==> src/rtl/regfile_pkg.sv <==
// Shared constants for the multi-port register file: default geometry,
// the hardwired-zero address and debug register indices used when probing.
package regfile_pkg;

  localparam int unsigned DEF_WIDTH = 32;
  localparam int unsigned DEF_DEPTH = 32;
  localparam int unsigned DEF_NREAD = 2;
  localparam int unsigned ZERO_ADDR = 0;

  typedef enum int unsigned {
    RESULT = 3,
    A0     = 4,
    DONE   = 9,
    SP     = 29,
    RA     = 31
  } debug_reg_e;

endpackage

==> src/rtl/regfile_read_port.sv <==
// One combinational read port: address mux, pending lookup and the optional
// same-cycle write bypass (enabled by defining REGFILE_BYPASS_EN).
module regfile_read_port
  import regfile_pkg::*;
#(
  parameter  int unsigned WIDTH    = DEF_WIDTH,
  parameter  int unsigned DEPTH    = DEF_DEPTH,
  parameter  int unsigned ZERO_REG = 1,
  localparam int unsigned AW       = $clog2(DEPTH)
) (
  input  logic [AW-1:0]                addr,
  input  logic [DEPTH-1:0][WIDTH-1:0]  regs,
  input  logic [DEPTH-1:0]             pending,
  input  logic                         write_valid,
  input  logic [AW-1:0]                write_addr,
  input  logic [WIDTH-1:0]             write_data,
  input  logic                         reserve_valid,
  input  logic [AW-1:0]                reserve_addr,
  output logic [WIDTH-1:0]             data,
  output logic                         pend
);

  logic is_zero;

  assign is_zero = (ZERO_REG != 0) && (addr == AW'(ZERO_ADDR));

`ifdef REGFILE_BYPASS_EN
  always_comb begin
    data = regs[addr];
    pend = pending[addr];
    // A write in flight resolves the hazard unless a new producer claims the same register
    if (write_valid && (write_addr == addr)) begin
      data = write_data;
      pend = reserve_valid && (reserve_addr == addr);
    end
    if (is_zero) begin
      data = '0;
      pend = 1'b0;
    end
  end
`else
  logic unused_bypass;
  assign unused_bypass = ^{write_valid, write_addr, write_data, reserve_valid, reserve_addr};

  always_comb begin
    data = regs[addr];
    pend = pending[addr];
    if (is_zero) begin
      data = '0;
      pend = 1'b0;
    end
  end
`endif

endmodule

==> src/rtl/regfile_multiport.sv <==
// DEPTH x WIDTH register file with one write port, NREAD read ports and
// per-register pending bits. Define REGFILE_BYPASS_EN for write-to-read bypass.
module regfile_multiport
  import regfile_pkg::*;
#(
  parameter  int unsigned WIDTH    = DEF_WIDTH,
  parameter  int unsigned DEPTH    = DEF_DEPTH,
  parameter  int unsigned NREAD    = DEF_NREAD,
  parameter  int unsigned ZERO_REG = 1,
  localparam int unsigned AW       = $clog2(DEPTH)
) (
  input  logic                   Clk,
  input  logic                   Rst_n,
  input  logic                   RegWrite,
  input  logic [AW-1:0]          WriteRegister,
  input  logic [WIDTH-1:0]       WriteData,
  input  logic                   Reserve,
  input  logic [AW-1:0]          ReserveRegister,
  input  logic [NREAD*AW-1:0]    ReadRegister,
  output logic [NREAD*WIDTH-1:0] ReadData,
  output logic [NREAD-1:0]       ReadPending,
  output logic [AW:0]            PendingCount
);

  logic [DEPTH-1:0][WIDTH-1:0] regs;
  logic [DEPTH-1:0]            pending;
  logic [AW:0]                 count;
  logic                        write_valid;
  logic                        reserve_valid;
  logic                        pending_inc;
  logic                        pending_dec;

  always_comb begin
    write_valid   = RegWrite && !((ZERO_REG != 0) && (WriteRegister == AW'(ZERO_ADDR)));
    reserve_valid = Reserve && !((ZERO_REG != 0) && (ReserveRegister == AW'(ZERO_ADDR)));
    // Count tracks the pending vector by delta; a same-address reserve cancels the write's clear
    pending_inc   = reserve_valid && !pending[ReserveRegister];
    pending_dec   = write_valid && pending[WriteRegister]
                    && !(reserve_valid && (ReserveRegister == WriteRegister));
  end

  always_ff @(posedge Clk or negedge Rst_n) begin
    if (!Rst_n) begin
      regs <= '0;
    end else if (write_valid) begin
      regs[WriteRegister] <= WriteData;
    end
  end

  always_ff @(posedge Clk or negedge Rst_n) begin
    if (!Rst_n) begin
      pending <= '0;
    end else begin
      if (write_valid)   pending[WriteRegister]   <= 1'b0;
      if (reserve_valid) pending[ReserveRegister] <= 1'b1;
    end
  end

  always_ff @(posedge Clk or negedge Rst_n) begin
    if (!Rst_n) begin
      count <= '0;
    end else if (pending_inc && !pending_dec) begin
      count <= count + {{AW{1'b0}}, 1'b1};
    end else if (pending_dec && !pending_inc) begin
      count <= count - {{AW{1'b0}}, 1'b1};
    end
  end

  assign PendingCount = count;

  for (genvar k = 0; k < NREAD; k++) begin : g_read
    regfile_read_port #(
      .WIDTH    (WIDTH),
      .DEPTH    (DEPTH),
      .ZERO_REG (ZERO_REG)
    ) u_port (
      .addr          (ReadRegister[k*AW +: AW]),
      .regs          (regs),
      .pending       (pending),
      .write_valid   (write_valid),
      .write_addr    (WriteRegister),
      .write_data    (WriteData),
      .reserve_valid (reserve_valid),
      .reserve_addr  (ReserveRegister),
      .data          (ReadData[k*WIDTH +: WIDTH]),
      .pend          (ReadPending[k])
    );
  end

endmodule

==> config.mk <==
export PLATFORM = asap7
export DESIGN_NAME = regfile_multiport
export DESIGN_NICKNAME = d
export VERILOG_FILES = /design/src/rtl/regfile_pkg.sv /design/src/rtl/regfile_read_port.sv /design/src/rtl/regfile_multiport.sv
export SDC_FILE = /design/constraint.sdc
export NUM_CORES = 2
export LEC_CHECK = 0
export CAP_MARGIN = 20
export CORE_MARGIN = 1
export CORE_UTILIZATION = 55
export CORNER = BC
export CTS_CLUSTER_SIZE = 40
export DETAILED_ROUTE_END_ITERATION = 8
export DONT_BUFFER_PORTS = 1
export GPL_ROUTABILITY_DRIVEN = 0
export HOLD_SLACK_MARGIN = 5.0
export PLACE_DENSITY = 0.86
export SLEW_MARGIN = 20
export SYNTH_ARGS = -nofsm -noshare
export SYNTH_HDL_FRONTEND = slang
export SYNTH_SLANG_ARGS = --single-unit
==> constraint.sdc <==
# times in ps, capacitances in fF
create_clock -name Clk -period 280 [get_ports Clk]
set_clock_uncertainty 20 [all_clocks]
set_input_delay 28 -clock Clk [delete_from_list [all_inputs] [get_ports Clk]]
set_output_delay 28 -clock Clk [all_outputs]
set_load 2 [all_outputs]
=== After elaboration in Yosys (flattened, before gate mapping) ===
Index checks and enable logic that the tools add are counted.

* Flip-flop bits (word level): 1062
* Input port bits: 56
* Logic and storage cells: 94
* Output and inout bits: 72

* Reductions and logical operators: 21
* Bitwise logic cells: 3
* Add/sub/neg operators: 2
* $lt $le $gt $ge: 6
* Eq/ne operators: 1
* Multiplexer cells: 27

{| class="wikitable"
|+ Operator list
! cell !! count
|-
| $bwmux 1024 || 1
|-
| $bmux 32 s5 || 2
|-
| $mux 32 || 7
|-
| $demux 32 s5 || 1
|-
| $and 32x32->32 || 1
|-
| $not 32->32 || 1
|-
| $or 32x32->32 || 1
|-
| $lt 5x6->1 const B || 4
|-
| $bmux 1 s5 || 4
|-
| $logic_not 5->1 || 4
|-
| $mux 6 || 2
|-
| $demux 1 s5 || 2
|-
| $ge 5x1->1 const B || 2
|-
| $logic_and 1x1->1 || 10
|-
| $mux 1 || 8
|-
| $add 6x1->6 const B || 1
|-
| $logic_not 1->1 || 6
|-
| $sub 6x1->6 const B || 1
|-
| $eq 5x5->1 || 1
|-
| $reduce_bool 2->1 || 1
|}

=== Longest topological paths before layout ===
* Depth in word-level cells: 9
* Mapped depth: 13
* Mapped depth without buffers: 11

=== Cells and area by module ===
From an unflattened synthesis, not the netlist that was laid out.

* Cells, all modules: 8622
* Area, all modules: 1021.956 sq um

{| class="wikitable"
|+ By module, submodules not included
! module !! seq. area each (sq um) !! area an instance (sq um) !! cells an instance !! times used
|-
| regfile_multiport || 390.073 || 658.885 || 4622 || 1
|-
| regfile_read_port || 0.000 || 181.536 || 2000 || 2
|}

=== Worst setup path after synthesis ===
OpenSTA, ideal clock, no wires.

* Kind: reg2reg
* Start: reg pending[3]
* End: reg count[4], in the netlist PendingCount[4]
* Period minus slack after synthesis: 313.0 ps
* Required time: 244.6 ps
* Cell stages (with the launch flop): 13
* Data arrival time: 277.6 ps
* Slack: -33.0 ps
* Buffers on the path: 1
* Library setup time: 15.4 ps
* Cells stage by stage: DFFASRHQNx1 -> BUFx2 -> NAND2x1 -> OA211x2 -> OA211x2 -> OR4x1 -> OR4x1 -> NOR2x1 -> INVx1 -> FAx1 -> AND3x1 -> AO32x1 -> XNOR2x1

* Cells in the longest elaborated chain, start to end: 7
* Elaborated cells on any way between the ends: 14
* Classes of those cells: 5 x mux; 9 x reduce/logical

{| class="wikitable"
|+ RTL lines
! what !! line !! RTL
|-
| from (decl) || regfile_multiport.sv:26 || <nowiki>logic [DEPTH-1:0] pending;</nowiki>
|-
| from (signal assigned) || regfile_multiport.sv:52 || <nowiki>pending <= '0;</nowiki>
|-
| from (signal, indexed assignment) || regfile_multiport.sv:54 || <nowiki>if (write_valid) pending[WriteRegister] <= 1'b0;</nowiki>
|-
| from (signal, indexed assignment) || regfile_multiport.sv:55 || <nowiki>if (reserve_valid) pending[ReserveRegister] <= 1'b1;</nowiki>
|-
| $bmux 1 s5 (on tied branches) || regfile_multiport.sv:38, regfile_multiport.sv:37 ||
|-
| $mux 1 (on tied branches) || regfile_multiport.sv:38, regfile_multiport.sv:37 ||
|-
| $logic_and 1x1->1 or $logic_not 1->1 (tied branches) || regfile_multiport.sv:38, regfile_multiport.sv:37 ||
|-
| $logic_and 1x1->1 (on tied branches) || regfile_multiport.sv:39, regfile_multiport.sv:37 ||
|-
| $logic_not 1->1 (on tied branches) || regfile_multiport.sv:62, regfile_multiport.sv:64 ||
|-
| $logic_and 1x1->1 (on tied branches) || regfile_multiport.sv:62, regfile_multiport.sv:64 ||
|-
| $mux 6 or $reduce_bool 2->1 (tied branches) || n/a ||
|-
| to (signal assigned) || regfile_multiport.sv:63 || <nowiki>count <= count + {{AW{1'b0}}, 1'b1};</nowiki>
|-
| to (signal assigned) || regfile_multiport.sv:65 || <nowiki>count <= count - {{AW{1'b0}}, 1'b1};</nowiki>
|-
| to (decl) || regfile_multiport.sv:27 || <nowiki>logic [AW:0] count;</nowiki>
|}

Several ways; a longest one is shown, not always the timed one. The select of a mux whose other input is x is not followed.
A chain may end at the register's enable or synchronous reset.

=== Final worst setup path ===
* Start: in ReadRegister[1]
* End: out ReadData[26]

* Cells in the longest elaborated chain, start to end: 3
* Elaborated cells on any way between the ends: 4
* Classes of those cells: 3 x mux; 1 x reduce/logical

{| class="wikitable"
|+ RTL lines
! what !! line !! RTL
|-
| from (decl) || regfile_multiport.sv:19 || <nowiki>input logic [NREAD*AW-1:0] ReadRegister,</nowiki>
|-
| $bmux 32 s5 || regfile_read_port.sv:46 || <nowiki>data = regs[addr];</nowiki>
|-
| $mux 32 (implied by the code) || regfile_read_port.sv:46 ||
|-
| $mux 32 * || regfile_read_port.sv:48 || <nowiki>if (is_zero) begin</nowiki>
|-
| to (decl) || regfile_multiport.sv:20 || <nowiki>output logic [NREAD*WIDTH-1:0] ReadData,</nowiki>
|}

Every way passes the cells marked *; elsewhere a longest branch is shown, timed or not. The select of a mux whose other input is x is not followed.

==> results.md <==
* Outcome: finished with violations
* Violated checks: max-slew violations, negative setup slack
* Setup repair after global routing missed its margin: yes
* Tightest Pin Transition at 410 ps
* Number of top-level pins at 128
* Fraction of registers with async set or reset after synthesis at 100%
* Crit Reg-Reg Startpoint: pending[13]
* Routed via count at roughly 82,000
* Clock tree from TritonCTS: built
* Count of inserted antenna diode cells at 0
* Power density over the cells at 17,900 nW/um^2
* Required arrival time at the worst endpoint at about 230 ps
* Synth area leaders: DFFASRHQNx1_ASAP7_75t_R (40%), AO21x1_ASAP7_75t_R (12%), OA211x2_ASAP7_75t_R (11%), NOR2x1_ASAP7_75t_R (9.0%), NAND2x1_ASAP7_75t_R (8.7%)
* Tmin final at 406 ps
* Total power after layout at slightly below 20 mW
* Yosys synthesis warning count at 1
* Die area at between 1500 and 2000 sq um
* Total of flip-flops plus latches after synthesis at slightly above 1,000
* Combinational share of power at 36.0%
* R2R Setup Slk at -42 ps
* Worst min-delay path startpoint: WriteData[24]
* Synth cell types at 31
* Cell taking the most area after synthesis: DFFASRHQNx1_ASAP7_75t_R
* Detail Placement HPWL at between 15,000 and 20,000 um
* Max Fclk at roughly 2500 MHz
* Starting density of the core at a little under three fifths
* Setup total negative slack at -3405 ps
* Wire length per cell after detailed routing at between 3 and 4 um
* Clock share of power at a little over a fifth
* Nature of the critical path endpoint: output pin
* Largest delay contributor family on the critical path: compound AO/OA/AOI/OAI gates
* Buffers on Ports at 0
* Worst setup SP type: primary input
* Clock tree root buffer cell: BUFx8_ASAP7_75t_R
* Wire length after detailed routing at roughly 30,000 um
* Total global routing overflow at 0
* Setup-failing EPs final at 72
* Fill count at roughly 7,700
* Global-route wire length before repair at 41,700 um
* # nets final at around 9,000
* Pin count of the biggest net entering global routing at ~240
* Relative area change from synthesis to final layout at 13.2%
* Starting DRT DRC Count at between 3,000 and 4,000
* Worst Reg2Reg Path Length in Cells at 14
* Post-route core utilization at between 60% and 70%
* Buffer and inverter count on the worst path at 0
* Hold Path Class: in2reg
* Maximum vdd drop at roughly 8.7 mV
* Vias in the first global route at 70,833
* Commonest register cell after synthesis: DFFASRHQNx1_ASAP7_75t_R
* Num Clock Sinks at about 1,000
* Critical path arrival at ~360 ps
* Total CTS buffers at 53
* Clk slew on worst S/H paths at 16 ps
* Worst Hold Path Cells at 6
* Worst-Skew Late Latency at just under 90 ps
* Sequential cell area fraction in the yosys report at about two fifths
* Crit path from: ReadRegister[1]
* Cell internal power dissipation at between 10 and 15 mW
* Stage delay of the slowest cell on the critical path at 107 ps
* H-tree Lvls at 2
* Combined area of all synthesized cells at a little under 1000 sq um
* Width of the die at roughly 44 um
* Critical path depth at 5
* Cell-by-cell trace of the critical path: OA211x2 -> OR3x1 -> OA211x2 -> OR3x1 -> AND2x4
* Register area at 390 sq um
* Area used by multi-input combinational logic at between 400 and 500 sq um
* Worst slew margin at -28.3%
* Number of max-slew violations in the final report at between 70 and 80
* Final clock period utilization by the worst path at 145%
* Net load switching power at 6.59 mW
* Syn Area/Cell at 0.127 sq um
* Floorplan Core Area at roughly 1800 sq um
* Cell with the largest stage delay on the worst path: OA211x2_ASAP7_75t_R
* Maximum clock path buffer count at 3
* Setup WS post-layout at -126 ps
* Overall Global Routing Usage at 17.1%
* Total of max-cap violations at 0
* Die outline height at around 44 um
* Rows at between 150 and 200
* Final instance count without filler cells at approximately 9,400
* Hold WS at 10.6 ps
* Share of cells above drive strength 1 at 26.5%
* Part of the total power dissipated in sequential elements at between 40% and 50%
* # DRC at 0
* Area share of the leading cell type in the synthesized netlist at roughly two fifths
* Placed insts at 8,688
* Maximum net fanout on the critical path at between 200 and 250
* Via-per-instance ratio at 8.71
* Start-to-end type of the worst setup path: in2out
* Cells after synthesis at ~7,600
* Antenna-violating nets left at 0
* Leak at around 580 nW
* Net Sw Frac at 33.5%
* First-pass detailed-route iteration total at 5
* Final Hold Viols at 0
## kinds of logic after synthesis
group	after synthesis	synth area share [%]
compound gates	2523	26.4
xor+xnor	10	0.172
fa+ha+maj	1	0.0211
buf+inv	1391	8.77
flops	1029	40.3
other cells	1	0.00452
simple gates	2680	24.3
## through the flow
| stage | setup WS, ps | cell area, sq um |
|---|---|---|
| after CTS | -48.8 | 1080 |
| after global placement | -126 | 1010 |
| final | -126 | 1090 |
| after floorplan | -29.7 | 1010 |
| after global routing | -124 | 1090 |
| after detailed placement | -153 | 1010 |
## final timing paths
path                                   end
min reg2reg                     pending[4]
max in group asynchronous        regs[632]
max reg2reg                PendingCount[4]
min                              regs[696]
max                           ReadData[26]
min in group asynchronous       regs[1009]
## final cells by class
class / count / area share (%)
Clock buffer: 74 / 1.85
Clock inverter: 25 / 0.354
Inverter: 605 / 2.45
Multi-Input combinational cell: 5214 / 45.1
Sequential cell: 1029 / 35.6
Tap cell: 388 / 1.03
Tie cell: 1029 / 4.11
Timing Repair Buffer: 1010 / 9.47
## power groups by stage
stage,registers (mW),logic [mW],clock network [mW]
6_report,8.32,7.08,4.25
5_1_grt,8.38,7.30,4.35
4_1_cts,8.30,6.73,4.19
3_5_place_dp,8.45,6.05,0
3_3_place_gp,8.42,5.94,0
2_1_floorplan,8.29,5.47,0
## cells in the final DEF (no fill, tap or decap), types with 6 or more instances in the layout
master / instances
BUFx8_ASAP7_75t_R: 20
BUFx16f_ASAP7_75t_R: 65
OAI22x1_ASAP7_75t_R: 30
OR2x2_ASAP7_75t_R: 6
OR3x1_ASAP7_75t_R: 407
NOR2x1_ASAP7_75t_R: 994
AND3x1_ASAP7_75t_R: 157
AO32x1_ASAP7_75t_R: 18
INVx3_ASAP7_75t_R: 9
AND2x4_ASAP7_75t_R: 22
AO21x1_ASAP7_75t_R: 1294
BUFx24_ASAP7_75t_R: 13
DFFASRHQNx1_ASAP7_75t_R: 1029
AO221x1_ASAP7_75t_R: 51
OA21x2_ASAP7_75t_R: 224
NAND2x1_ASAP7_75t_R: 960
BUFx12f_ASAP7_75t_R: 18
AOI21x1_ASAP7_75t_R: 18
AND2x2_ASAP7_75t_R: 107
BUFx3_ASAP7_75t_R: 468
INVx1_ASAP7_75t_R: 595
BUFx12_ASAP7_75t_R: 8
TIEHIx1_ASAP7_75t_R: 1029
OA211x2_ASAP7_75t_R: 871
AO21x2_ASAP7_75t_R: 12
AND4x2_ASAP7_75t_R: 10
INVx5_ASAP7_75t_R: 10
BUFx6f_ASAP7_75t_R: 139
BUFx2_ASAP7_75t_R: 347
## repair_timing
action	CTS	global route
hold buffers	345	0
pin swaps	158	63
endpoints found under the setup margin	69	72
setup buffers	135	79
resized for setup	51	50
hold endpoints to repair	2007	0
cloned	18	11
## worst reg2reg max path, stage delays in order, from the launching register on
cell	delay (ps)
DFFASRHQNx1_ASAP7_75t_R	46
BUFx3_ASAP7_75t_R	16
BUFx3_ASAP7_75t_R	12
BUFx3_ASAP7_75t_R	12
NAND2x1_ASAP7_75t_R	5
OA211x2_ASAP7_75t_R	27
NOR2x1_ASAP7_75t_R	10
OAI22x1_ASAP7_75t_R	11
OR4x1_ASAP7_75t_R	36
NOR2x1_ASAP7_75t_R	14
INVx1_ASAP7_75t_R	10
FAx1_ASAP7_75t_R	25
AND3x1_ASAP7_75t_R	21
AO32x1_ASAP7_75t_R	22
XNOR2x1_ASAP7_75t_R	17
## synthesized netlist by cell type, types with 3 or more instances
cell and instances:
BUFx3_ASAP7_75t_R 40, OR3x1_ASAP7_75t_R 407, OR5x1_ASAP7_75t_R 4, NOR2x1_ASAP7_75t_R 999, NAND2x1_ASAP7_75t_R 961, XOR2x2_ASAP7_75t_R 5, AO32x1_ASAP7_75t_R 18, OR2x2_ASAP7_75t_R 6
OAI21x1_ASAP7_75t_R 5, OA21x2_ASAP7_75t_R 224, AO221x1_ASAP7_75t_R 51, OR4x1_ASAP7_75t_R 3, OAI22x1_ASAP7_75t_R 30, AND2x2_ASAP7_75t_R 128, INVx1_ASAP7_75t_R 603, OA211x2_ASAP7_75t_R 871
AOI21x1_ASAP7_75t_R 18, AND3x1_ASAP7_75t_R 157, DFFASRHQNx1_ASAP7_75t_R 1029, BUFx2_ASAP7_75t_R 743, XNOR2x1_ASAP7_75t_R 4, AO21x1_ASAP7_75t_R 1306, AND4x1_ASAP7_75t_R 13
## layer usage
layer  GRT usage, %  wire [um]
M5             4.52       1280
M3             35.1      14000
M2             37.9       7170
M4             6.50       6630
M6            0.124         64
M7            0.148         39
## flip-flops by register name (all words and copies together) (netlist names)
signal / count
regs: 992
pending: 31
PendingCount: 6
Power figures use the tool's default switching activity.
